===== src/rtl/perf_ctr_pkg.sv =====
// rtl/perf_ctr_pkg.sv - shared types and helpers for the performance counter bank
// Counter mode enum, channel-count limit and select-width helper.
package perf_ctr_pkg;

   typedef enum logic {
      CTR_WRAP = 1'b0,
      CTR_SAT  = 1'b1
   } ctr_mode_t;

   localparam int MAX_CH = 32;

   function automatic int sel_w(input int n);
      return (n <= 1) ? 1 : $clog2(n);
   endfunction

endpackage


===== src/rtl/perf_ctr_channel.sv =====
// rtl/perf_ctr_channel.sv - one rising-edge event counter with sticky overflow
// Edge detect, clear, and wrap/saturate increment for a single channel.
module perf_ctr_channel
   import perf_ctr_pkg::*;
#(
   parameter int WIDTH    = 16,
   parameter int SATURATE = 0
) (
   input  logic             clk,
   input  logic             rst_n,
   input  logic             enable,
   input  logic             event_in,
   input  logic             clear,
   output logic [WIDTH-1:0] count,
   output logic             overflow
);

   localparam ctr_mode_t MODE = (SATURATE != 0) ? CTR_SAT : CTR_WRAP;

   logic             event_q, event_d;
   logic [WIDTH-1:0] count_q, count_d;
   logic             overflow_q, overflow_d;
   logic             rise;

   always_comb begin
      event_d    = event_in;
      rise       = event_in & ~event_q;
      count_d    = count_q;
      overflow_d = overflow_q;
      // A clear swallows any edge arriving in the same cycle.
      if (clear) begin
         count_d    = '0;
         overflow_d = 1'b0;
      end else if (rise && enable) begin
         if (count_q == {WIDTH{1'b1}}) begin
            overflow_d = 1'b1;
            count_d    = (MODE == CTR_SAT) ? count_q : '0;
         end else begin
            count_d = count_q + 1'b1;
         end
      end
   end

   always_ff @(posedge clk or negedge rst_n) begin
      if (!rst_n) begin
         event_q    <= 1'b0;
         count_q    <= '0;
         overflow_q <= 1'b0;
      end else begin
         event_q    <= event_d;
         count_q    <= count_d;
         overflow_q <= overflow_d;
      end
   end

   assign count    = count_q;
   assign overflow = overflow_q;

endmodule


===== src/rtl/perf_event_counter_bank.sv =====
// rtl/perf_event_counter_bank.sv - bank of NUM_CH event counters with muxed read port
// Optional shadow snapshot registers are enabled by defining PERF_CTR_SNAPSHOT_EN.
module perf_event_counter_bank
   import perf_ctr_pkg::*;
#(
   parameter int   NUM_CH   = 8,
   parameter int   WIDTH    = 16,
   parameter int   SATURATE = 0,
   localparam int  SEL_W    = sel_w(NUM_CH)
) (
   input  logic              clk,
   input  logic              rst_n,
   input  logic              enable,
   input  logic [NUM_CH-1:0] event_in,
   input  logic              clear_all,
   input  logic              clear_ch,
   input  logic [SEL_W-1:0]  clear_sel,
   input  logic [SEL_W-1:0]  rd_sel,
   output logic [WIDTH-1:0]  rd_count,
   output logic              rd_overflow,
   output logic [NUM_CH-1:0] overflow_vec,
   input  logic              snapshot_req,
   output logic              snap_valid
);

   logic [WIDTH-1:0]  ch_count [NUM_CH];
   logic [NUM_CH-1:0] ch_ovf;
   logic [NUM_CH-1:0] ch_clear;

   for (genvar i = 0; i < NUM_CH; i++) begin : g_ch
      // Out-of-range clear_sel matches no channel, making clear_ch a no-op.
      assign ch_clear[i] = clear_all | (clear_ch & (int'(clear_sel) == i));

      perf_ctr_channel #(
         .WIDTH    (WIDTH),
         .SATURATE (SATURATE)
      ) u_ch (
         .clk      (clk),
         .rst_n    (rst_n),
         .enable   (enable),
         .event_in (event_in[i]),
         .clear    (ch_clear[i]),
         .count    (ch_count[i]),
         .overflow (ch_ovf[i])
      );
   end

   assign overflow_vec = ch_ovf;

`ifdef PERF_CTR_SNAPSHOT_EN
   logic [WIDTH-1:0]  snap_count_q [NUM_CH];
   logic [WIDTH-1:0]  snap_count_d [NUM_CH];
   logic [NUM_CH-1:0] snap_ovf_q, snap_ovf_d;
   logic              snap_valid_q, snap_valid_d;

   always_comb begin
      snap_count_d = snap_count_q;
      snap_ovf_d   = snap_ovf_q;
      snap_valid_d = snap_valid_q;
      if (clear_all) begin
         for (int i = 0; i < NUM_CH; i++) snap_count_d[i] = '0;
         snap_ovf_d   = '0;
         snap_valid_d = 1'b0;
      end else if (snapshot_req) begin
         snap_count_d = ch_count;
         snap_ovf_d   = ch_ovf;
         snap_valid_d = 1'b1;
      end
   end

   always_ff @(posedge clk or negedge rst_n) begin
      if (!rst_n) begin
         for (int i = 0; i < NUM_CH; i++) snap_count_q[i] <= '0;
         snap_ovf_q   <= '0;
         snap_valid_q <= 1'b0;
      end else begin
         snap_count_q <= snap_count_d;
         snap_ovf_q   <= snap_ovf_d;
         snap_valid_q <= snap_valid_d;
      end
   end

   assign snap_valid = snap_valid_q;

   always_comb begin
      rd_count    = '0;
      rd_overflow = 1'b0;
      if (int'(rd_sel) < NUM_CH) begin
         if (snap_valid_q) begin
            rd_count    = snap_count_q[rd_sel];
            rd_overflow = snap_ovf_q[rd_sel];
         end else begin
            rd_count    = ch_count[rd_sel];
            rd_overflow = ch_ovf[rd_sel];
         end
      end
   end
`else
   logic unused_snapshot_req;
   assign unused_snapshot_req = snapshot_req;
   assign snap_valid          = 1'b0;

   always_comb begin
      rd_count    = '0;
      rd_overflow = 1'b0;
      if (int'(rd_sel) < NUM_CH) begin
         rd_count    = ch_count[rd_sel];
         rd_overflow = ch_ovf[rd_sel];
      end
   end
`endif

endmodule


===== config.mk =====
export PLATFORM = ihp-sg13g2
export DESIGN_NAME = perf_event_counter_bank
export DESIGN_NICKNAME = d
export VERILOG_FILES = /design/src/rtl/perf_ctr_pkg.sv /design/src/rtl/perf_ctr_channel.sv /design/src/rtl/perf_event_counter_bank.sv
export SDC_FILE = /design/constraint.sdc
export NUM_CORES = 1
export LEC_CHECK = 0
export CORE_MARGIN = 25
export CORE_UTILIZATION = 24
export DETAILED_ROUTE_END_ITERATION = 12
export DONT_BUFFER_PORTS = 1
export MAX_ROUTING_LAYER = Metal4
export PLACE_DENSITY = 0.5
export RECOVER_POWER = 50
export SYNTH_ARGS = -nofsm -noshare
export SYNTH_HDL_FRONTEND = slang
export SYNTH_SLANG_ARGS = --single-unit
export TNS_END_PERCENT = 5

===== constraint.sdc =====
create_clock -name clk -period 1.16 [get_ports clk]
set_input_delay 0.232 -clock clk [delete_from_list [all_inputs] [get_ports clk]]
set_output_delay 0.232 -clock clk [all_outputs]
set_load 0.01 [all_outputs]

===== ihp-sg13g2_excerpts/config.mk =====
# From ihp-sg13g2/config.mk (excerpt)
# The design's config.mk overrides what is set with ?=.
export DONT_USE_CELLS += \
sg13g2_lgcp_1 \
sg13g2_sighold \
sg13g2_slgcp_1 \
sg13g2_dfrbp_2
export MIN_ROUTING_LAYER    ?= Metal2
export MAX_ROUTING_LAYER    ?= Metal5

===== ihp-sg13g2_excerpts/tech.lef =====
# From ihp-sg13g2/lef/sg13g2_tech.lef (excerpt)
LAYER Metal2
  TYPE ROUTING ;
  DIRECTION VERTICAL ;
  PITCH 0.48 ;
  WIDTH 0.20 ;
END Metal2
LAYER Metal3
  TYPE ROUTING ;
  DIRECTION HORIZONTAL ;
  PITCH 0.42 ;
  WIDTH 0.20 ;
END Metal3
LAYER Metal4
  TYPE ROUTING ;
  DIRECTION VERTICAL ;
  PITCH 0.48 ;
  WIDTH 0.20 ;
END Metal4
LAYER Metal5
  TYPE ROUTING ;
  DIRECTION HORIZONTAL ;
  PITCH 0.42 ;
  WIDTH 0.20 ;
END Metal5
# From ihp-sg13g2/lef/sg13g2_stdcell.lef (excerpt)
SITE CoreSite
  CLASS CORE ;
  SIZE 0.48 BY 3.78 ;
END CoreSite

===== ihp-sg13g2_excerpts/setRC.tcl =====
# From ihp-sg13g2/setRC.tcl (excerpt)
# kohm/um and pF/um, for estimates until the routed wires are extracted.
set_layer_rc -layer Metal2 -resistance 2.53519E-03 -capacitance 1.69121E-04
set_layer_rc -layer Metal3 -resistance 1.54329E-03 -capacitance 1.82832E-04
set_layer_rc -layer Metal4 -resistance 6.31424E-04 -capacitance 1.66454E-04
set_layer_rc -layer Metal5 -resistance 6.84051E-04 -capacitance 8.57431E-05
set_wire_rc -signal -resistance 2.07259E-03 -capacitance 1.73072E-04
set_wire_rc -clock -resistance 2.48603E-03 -capacitance 1.44812E-04

===== ihp-sg13g2_excerpts/cells.lib =====
/* Excerpt of the cell library that the flow read, with its values unchanged. It holds, for a
   selection of cell families, the type with the most instances after synthesis. Some cells of the
   worst setup path after synthesis are included. Some of that path's arcs have their delay table,
   with only the index points near the path's slews and loads. Of an arc's conditions, only those
   that set its delay on the path are kept. Everything else is left out. */
/* ihp-sg13g2/lib/sg13g2_stdcell_typ_1p20V_25C.lib */
library (sg13g2_stdcell_typ_1p20V_25C) {
  delay_model : table_lookup;
  capacitive_load_unit (1,pf);
  leakage_power_unit : "1pW";
  time_unit : "1ns";
  voltage_unit : "1V";
  nom_temperature : 25;
  nom_voltage : 1.2;
  operating_conditions (sg13g2_stdcell_typ_1p20V_25C) {
    process : 1;
    temperature : 25;
    voltage : 1.2;
  }
  lu_table_template (TIMING_DELAY_7x7ds1) {
    variable_1 : input_net_transition;
    variable_2 : total_output_net_capacitance;
  }
  cell (sg13g2_a21oi_1) {
    area : 9.072;
    cell_leakage_power : 114.477;
    pin (Y) {
      direction : "output";
      function : "!((A1*A2)+B1)";
    }
    pin (A1) {
      direction : "input";
      capacitance : 0.00301392;
      rise_capacitance : 0.00298592;
      fall_capacitance : 0.00304192;
    }
    pin (A2) {
      direction : "input";
      capacitance : 0.00304949;
      rise_capacitance : 0.00309582;
      fall_capacitance : 0.00300316;
    }
    pin (B1) {
      direction : "input";
      capacitance : 0.00287829;
      rise_capacitance : 0.0029488;
      fall_capacitance : 0.00280779;
    }
  }
  cell (sg13g2_buf_2) {
    area : 9.072;
    pin (X) {
      direction : "output";
      function : "A";
      timing () {
        related_pin : "A";
        timing_sense : positive_unate;
        timing_type : combinational;
        cell_rise (TIMING_DELAY_7x7ds1) {
          index_1 ("0.0186, 0.0966, 0.174, 0.3294");
          index_2 ("0.001, 0.0468, 0.078, 0.1296");
          values ( \
            "0.0560683, 0.126202, 0.169967, 0.241918", \
            "0.0935084, 0.164723, 0.20844, 0.280341", \
            "0.117733, 0.190429, 0.234213, 0.306203", \
            "0.152792, 0.229717, 0.272788, 0.344359" \
          );
        }
      }
    }
    pin (A) {
      direction : "input";
      capacitance : 0.00261926;
      rise_capacitance : 0.002663;
      fall_capacitance : 0.00257552;
    }
  }
  cell (sg13g2_dfrbpq_1) {
    area : 48.9888;
    cell_leakage_power : 510.516;
    pin (Q) {
      direction : "output";
      function : "IQ";
    }
    pin (CLK) {
      direction : "input";
      capacitance : 0.00276968;
      rise_capacitance : 0.00296935;
      fall_capacitance : 0.00253673;
    }
    pin (D) {
      direction : "input";
      capacitance : 0.00141962;
      rise_capacitance : 0.00140953;
      fall_capacitance : 0.00142972;
    }
    pin (RESET_B) {
      direction : "input";
      capacitance : 0.00508666;
      rise_capacitance : 0.00509659;
      fall_capacitance : 0.00507838;
    }
    ff (IQ,IQN) {
      clear : "RESET_B'";
      clocked_on : "CLK";
      next_state : "D";
    }
  }
  cell (sg13g2_inv_1) {
    area : 5.4432;
    cell_leakage_power : 63.0032;
    pin (Y) {
      direction : "output";
      function : "!(A)";
    }
    pin (A) {
      direction : "input";
      capacitance : 0.00286745;
      rise_capacitance : 0.0029192;
      fall_capacitance : 0.00281571;
    }
  }
  cell (sg13g2_mux2_1) {
    area : 18.144;
    pin (X) {
      direction : "output";
      function : "(!S*A0)+(S*A1)";
      timing () {
        related_pin : "A1";
        timing_sense : positive_unate;
        timing_type : combinational;
        cell_fall (TIMING_DELAY_7x7ds1) {
          index_1 ("0.0186, 0.0966");
          index_2 ("0.001, 0.0234, 0.039");
          values ( \
            "0.0969935, 0.171768, 0.209285", \
            "0.128675, 0.204437, 0.242149" \
          );
        }
      }
    }
    pin (A0) {
      direction : "input";
      capacitance : 0.00278055;
      rise_capacitance : 0.00282301;
      fall_capacitance : 0.00273808;
    }
    pin (A1) {
      direction : "input";
      capacitance : 0.00288461;
      rise_capacitance : 0.0029269;
      fall_capacitance : 0.00284232;
    }
    pin (S) {
      direction : "input";
      capacitance : 0.00505031;
      rise_capacitance : 0.00509659;
      fall_capacitance : 0.00500403;
    }
  }
  cell (sg13g2_mux4_1) {
    area : 38.1024;
    pin (X) {
      direction : "output";
      function : "(A0*(!S0*!S1))+(A1*(S0*!S1))+(A2*(!S0*S1))+(A3*(S0*S1))";
      timing () {
        related_pin : "S0";
        timing_sense : negative_unate;
        timing_type : combinational;
        when : "(A2 * !A3 * S1)";
        cell_fall (TIMING_DELAY_7x7ds1) {
          index_1 ("0.174, 0.3294");
          index_2 ("0.001, 0.0234, 0.039");
          values ( \
            "0.259685, 0.3404, 0.380296", \
            "0.296848, 0.377372, 0.417106" \
          );
        }
      }
    }
    pin (A0) {
      direction : "input";
      capacitance : 0.0027824;
      rise_capacitance : 0.00282588;
      fall_capacitance : 0.00273892;
    }
    pin (A1) {
      direction : "input";
      capacitance : 0.00275974;
      rise_capacitance : 0.00280055;
      fall_capacitance : 0.00271894;
    }
    pin (A2) {
      direction : "input";
      capacitance : 0.00278105;
      rise_capacitance : 0.0028228;
      fall_capacitance : 0.0027393;
    }
    pin (A3) {
      direction : "input";
      capacitance : 0.00284281;
      rise_capacitance : 0.00288339;
      fall_capacitance : 0.00280222;
    }
    pin (S0) {
      direction : "input";
      capacitance : 0.00824878;
      rise_capacitance : 0.00983066;
      fall_capacitance : 0.0066669;
    }
    pin (S1) {
      direction : "input";
      capacitance : 0.00501805;
      rise_capacitance : 0.0050733;
      fall_capacitance : 0.0049628;
    }
  }
  cell (sg13g2_nor2_1) {
    area : 7.2576;
    cell_leakage_power : 82.9235;
    pin (Y) {
      direction : "output";
      function : "!(A+B)";
    }
    pin (A) {
      direction : "input";
      capacitance : 0.00304068;
      rise_capacitance : 0.00301218;
      fall_capacitance : 0.00306918;
    }
    pin (B) {
      direction : "input";
      capacitance : 0.00291906;
      rise_capacitance : 0.00299277;
      fall_capacitance : 0.00284534;
    }
  }
  cell (sg13g2_o21ai_1) {
    area : 9.072;
    cell_leakage_power : 126.64;
    pin (Y) {
      direction : "output";
      function : "!((A1+A2)*B1)";
    }
    pin (A1) {
      direction : "input";
      capacitance : 0.00337155;
      rise_capacitance : 0.00346418;
      fall_capacitance : 0.00327892;
    }
    pin (A2) {
      direction : "input";
      capacitance : 0.0033406;
      rise_capacitance : 0.00352754;
      fall_capacitance : 0.00315366;
    }
    pin (B1) {
      direction : "input";
      capacitance : 0.00320963;
      rise_capacitance : 0.00329962;
      fall_capacitance : 0.00311964;
    }
  }
}

Use of the excerpt's cells after synthesis:

Cells by type
* dfrbpq_1: number 144, total area 7054.4 µm²
* nor2_1: number 90, total area 653.2 µm²
* a21oi_1: number 64, total area 580.6 µm²
* inv_1: number 62, total area 337.5 µm²
* o21ai_1: number 53, total area 480.8 µm²
* mux2_1: number 37, total area 671.3 µm²
* mux4_1: number 34, total area 1295.5 µm²
* buf_2: number 29, total area 263.1 µm²
* other types (23): number 381, total area 4209.4 µm²
* total: number 894, total area 15545.8 µm²

Cell delays on the worst setup path before layout:

OpenSTA, ideal clock, no wires.

* path type: in2out
* arrival at the input port: 0.2320 ns

Arcs
* buf_2: arc A to X, edges rise to rise, input slew 0.0000 ns, output load 0.0473 pF, arc delay 0.1177 ns
* buf_2: arc A to X, edges rise to rise, input slew 0.1051 ns, output load 0.0983 pF, arc delay 0.2396 ns
* mux4_1: arc S0 to X, edges rise to fall, input slew 0.2083 ns, output load 0.0028 pF, arc delay 0.2745 ns
* mux2_1: arc A1 to X, edges fall to fall, input slew 0.0407 ns, output load 0.0100 pF, arc delay 0.1361 ns

* arrival time: 1.0000 ns
* required time: 0.9280 ns
* path slack: -0.0720 ns

==> out/results.ini <==
[run_status]
status=complete, but fails checks
violations=fanout limit, setup timing

[cts]
clock-sinks=144
numCtsBuffers=49
root_buffer=buf_8
tritoncts=built
htree_levels=5
clk_path_buf_depth=3
cts.clk_slew.worst_paths_ns=0.03
insertion_delay_ns=0.37

[routing]
wl_per_cell_microns=32.6
dr_wl_metal3_microns=14100
viasPerCell=6.62
antenna_left=0
first_iter_violations=258
route.metal4.wl_microns=453
drt-pass1-iter-count=4
routed_wl_microns=33100
vias=6702
route.detailed.drc=0
wl_metal2_microns=18600

[synth]
synth_area_per_cell_sq_um=17.4
yosysSeqAreaShare_pct=45.4
syn_nets=914
yosysUniqueCellTypes=31
netlist_top_cells_area=dfrbpq_1 45%, mux4_1 8.3%, xnor2_1 4.7%, mux2_1 4.3%, nor2_1 4.2%
synth.top_cell.area_share_pct=45.4
yosys_warnings=1
ys_ff_latch=144
synthFlopType=dfrbpq_1
synth_largest_area_cell=dfrbpq_1
synth_cells=894
synthesis.area_sq_um=15500

[worst_hold_path]
hold_class=in -> async

[floorplan]
fp.dieH_microns=305
core_area_sq_um=63300
tapCellCount=0
die_w_microns=305
dieArea_sq_um=92700
rows=66
initial_core_util_pct=24.5
ioPinCount=46

[sta]
layout_min_cycle_time_ns=1.29
fmax_mhz=776
skew_ns=0.00522
rsz0062_at_grt=true
worstMarginPinSlew_ns=0.266
hold_viol=0
maxSlewHeadroom_pct=89.4
setup_viol=17
slew_viol_final=0
drv_fanout=1
fin_ws_ns=-0.129
finalCritPeriodShare_pct=111

[power]
p_leak_uw=2.93
p_switching_uw=2010
ir_drop_mv=15.1
power_uw=13100
cellPowerDensity_nw_per_um2=731
p_int_uw=11100
swShare_pct=15.3
power_frac_seq_pct=51.5
p_clk_share_pct=45.6
combPwrFrac_pct=2.9

[cells_and_area]
fin_nets=1019
fin_cells=1013
drive_gt1_share_pct=17.0
layout_common_cells=106 x dfrbpq_1, 90 x nor2_1, 79 x buf_1
multi_input_area_sq_um=7380
fillCellCount=4213
seqCellArea_sq_um=7120
syn_to_final_growth_pct=15.6
final_cell_area_sq_um=18000
layout_commonest_cell=dfrbpq_1
diodes=0
final_core_util_pct=28.4

[global_routing]
grt_max_degree=145
grt_pass1_vias=6909
grt_pass1_wl_microns=49900
antenna_found_initial=0
grt.total_usage_pct=6.47
gr-total-overflow=0

[worst_setup_path]
crit_path_start=g_ch[5].u_ch.count[1]
crit_required_ns=0.93
worst-path-max-fanout=2
r2r_start=g_ch[7].u_ch.count[4]
critical_path_class=reg -> out
startpoint_type=flop
end_kind=output pin
cp.arrival_ns=1.06

[place]
dp_hpwl_microns=24000
place_area_sq_um=16000
place_congestion=0.572
dp.cells=940
portBuffers=0

[flow_run]
maxCapViolCount=0

-- area by class of cell --
type / instances / share of cell area [%]
tie: 1 / 0.0404
clock buffer: 49 / 8.37
multi-input combinational: 596 / 41.1
timing repair buffer: 145 / 8.51
clock inverter: 16 / 0.485
inverter: 62 / 1.88
sequential: 144 / 39.6
-- critical path: stages (launching register included) --
cell,delay (ns)
dfrbpq_1,0.17
buf_2,0.08
mux4_1,0.24
mux2_2,0.20
-- path summary, 6_finish.rpt --
path | to | slack [ns] | cells past startpoint
min in group clk | g_ch[1].u_ch.overflow | 0.06 | 3
hold / removal | g_ch[6].u_ch.count[1] | 0.006 | 0
setup / recovery | rd_count[1] | -0.13 | 3
setup reg to reg | g_ch[7].u_ch.count[13] | 0.04 | 4
hold reg to reg | g_ch[3].u_ch.overflow | 0.31 | 2
max in group asynchronous | g_ch[1].u_ch.count[7] | 1.05 | 0
-- Yosys cell counts (8+ instances only) --
master and n:
or3_1 34, nor4_1 13, mux4_1 34, inv_1 62
or4_1 14, buf_1 52, a21o_1 12, and2_1 24
nand3_1 24, dfrbpq_1 144, nor2_1 90, a21oi_1 64
nand4_1 28, nor3_1 26, xnor2_1 50, mux2_1 37
nand2_1 42, o21ai_1 53, nand3b_1 23, buf_2 29
and4_1 8
-- repair_timing --
action                     in CTS  in global routing
setup endpoints to repair      17                 50
pin swaps                       0                 13
hold endpoints to repair       10                  0
setup buffers                   9                  0
hold buffers                    9                  0
gates resized for setup        69                 23
-- flip-flops by register name (all words and copies together) (netlist names) --
name / count
g_ch.u_ch.event_q: 8
g_ch.u_ch.overflow: 8
g_ch.u_ch.count: 128
-- logic make-up (layout without fill, tap and decap cells) --
group | after synthesis | after routing | synth area share [%]
simple gates | 343 | 343 | 21.6
buf+inv | 153 | 272 | 7.54
flops | 144 | 144 | 45.4
compound gates | 129 | 129 | 7.81
mux | 71 | 71 | 12.7
xor+xnor | 53 | 53 | 4.95
other cells | 1 | 1 | 0.0467
-- power by group through the flow --
stage	Clock, uW	Sequential [uW]	Combinational, uW
6_report	5980	6760	383
5_1_grt	6310	6760	418
4_1_cts	6050	6760	392
3_5_place_dp	0	6810	369
3_3_place_gp	0	6810	367
2_1_floorplan	0	6820	323
-- layer usage --
metal | part of all wire (%) | up-vias | GRT usage, %
Metal1 | - | 3476 | -
Metal5 | 0 | - | -
Metal4 | 1.4 | 0 | 0
Metal3 | 43 | 62 | 7.18
Metal2 | 56 | 3164 | 12.0
-- per-stage QoR --
step                setup TNS [ns]  setup WS (ns)  hold slack [ns]
finish                       -1.48         -0.129          0.00595
global route                 -3.19         -0.209           0.0576
CTS                          -2.33         -0.158           0.0429
detailed placement         -0.0723        -0.0382            0.265
global placement           -0.0278        -0.0278            0.265
floorplan                   -0.108       -0.00738            0.264
(Power assumes the default switching activity.)
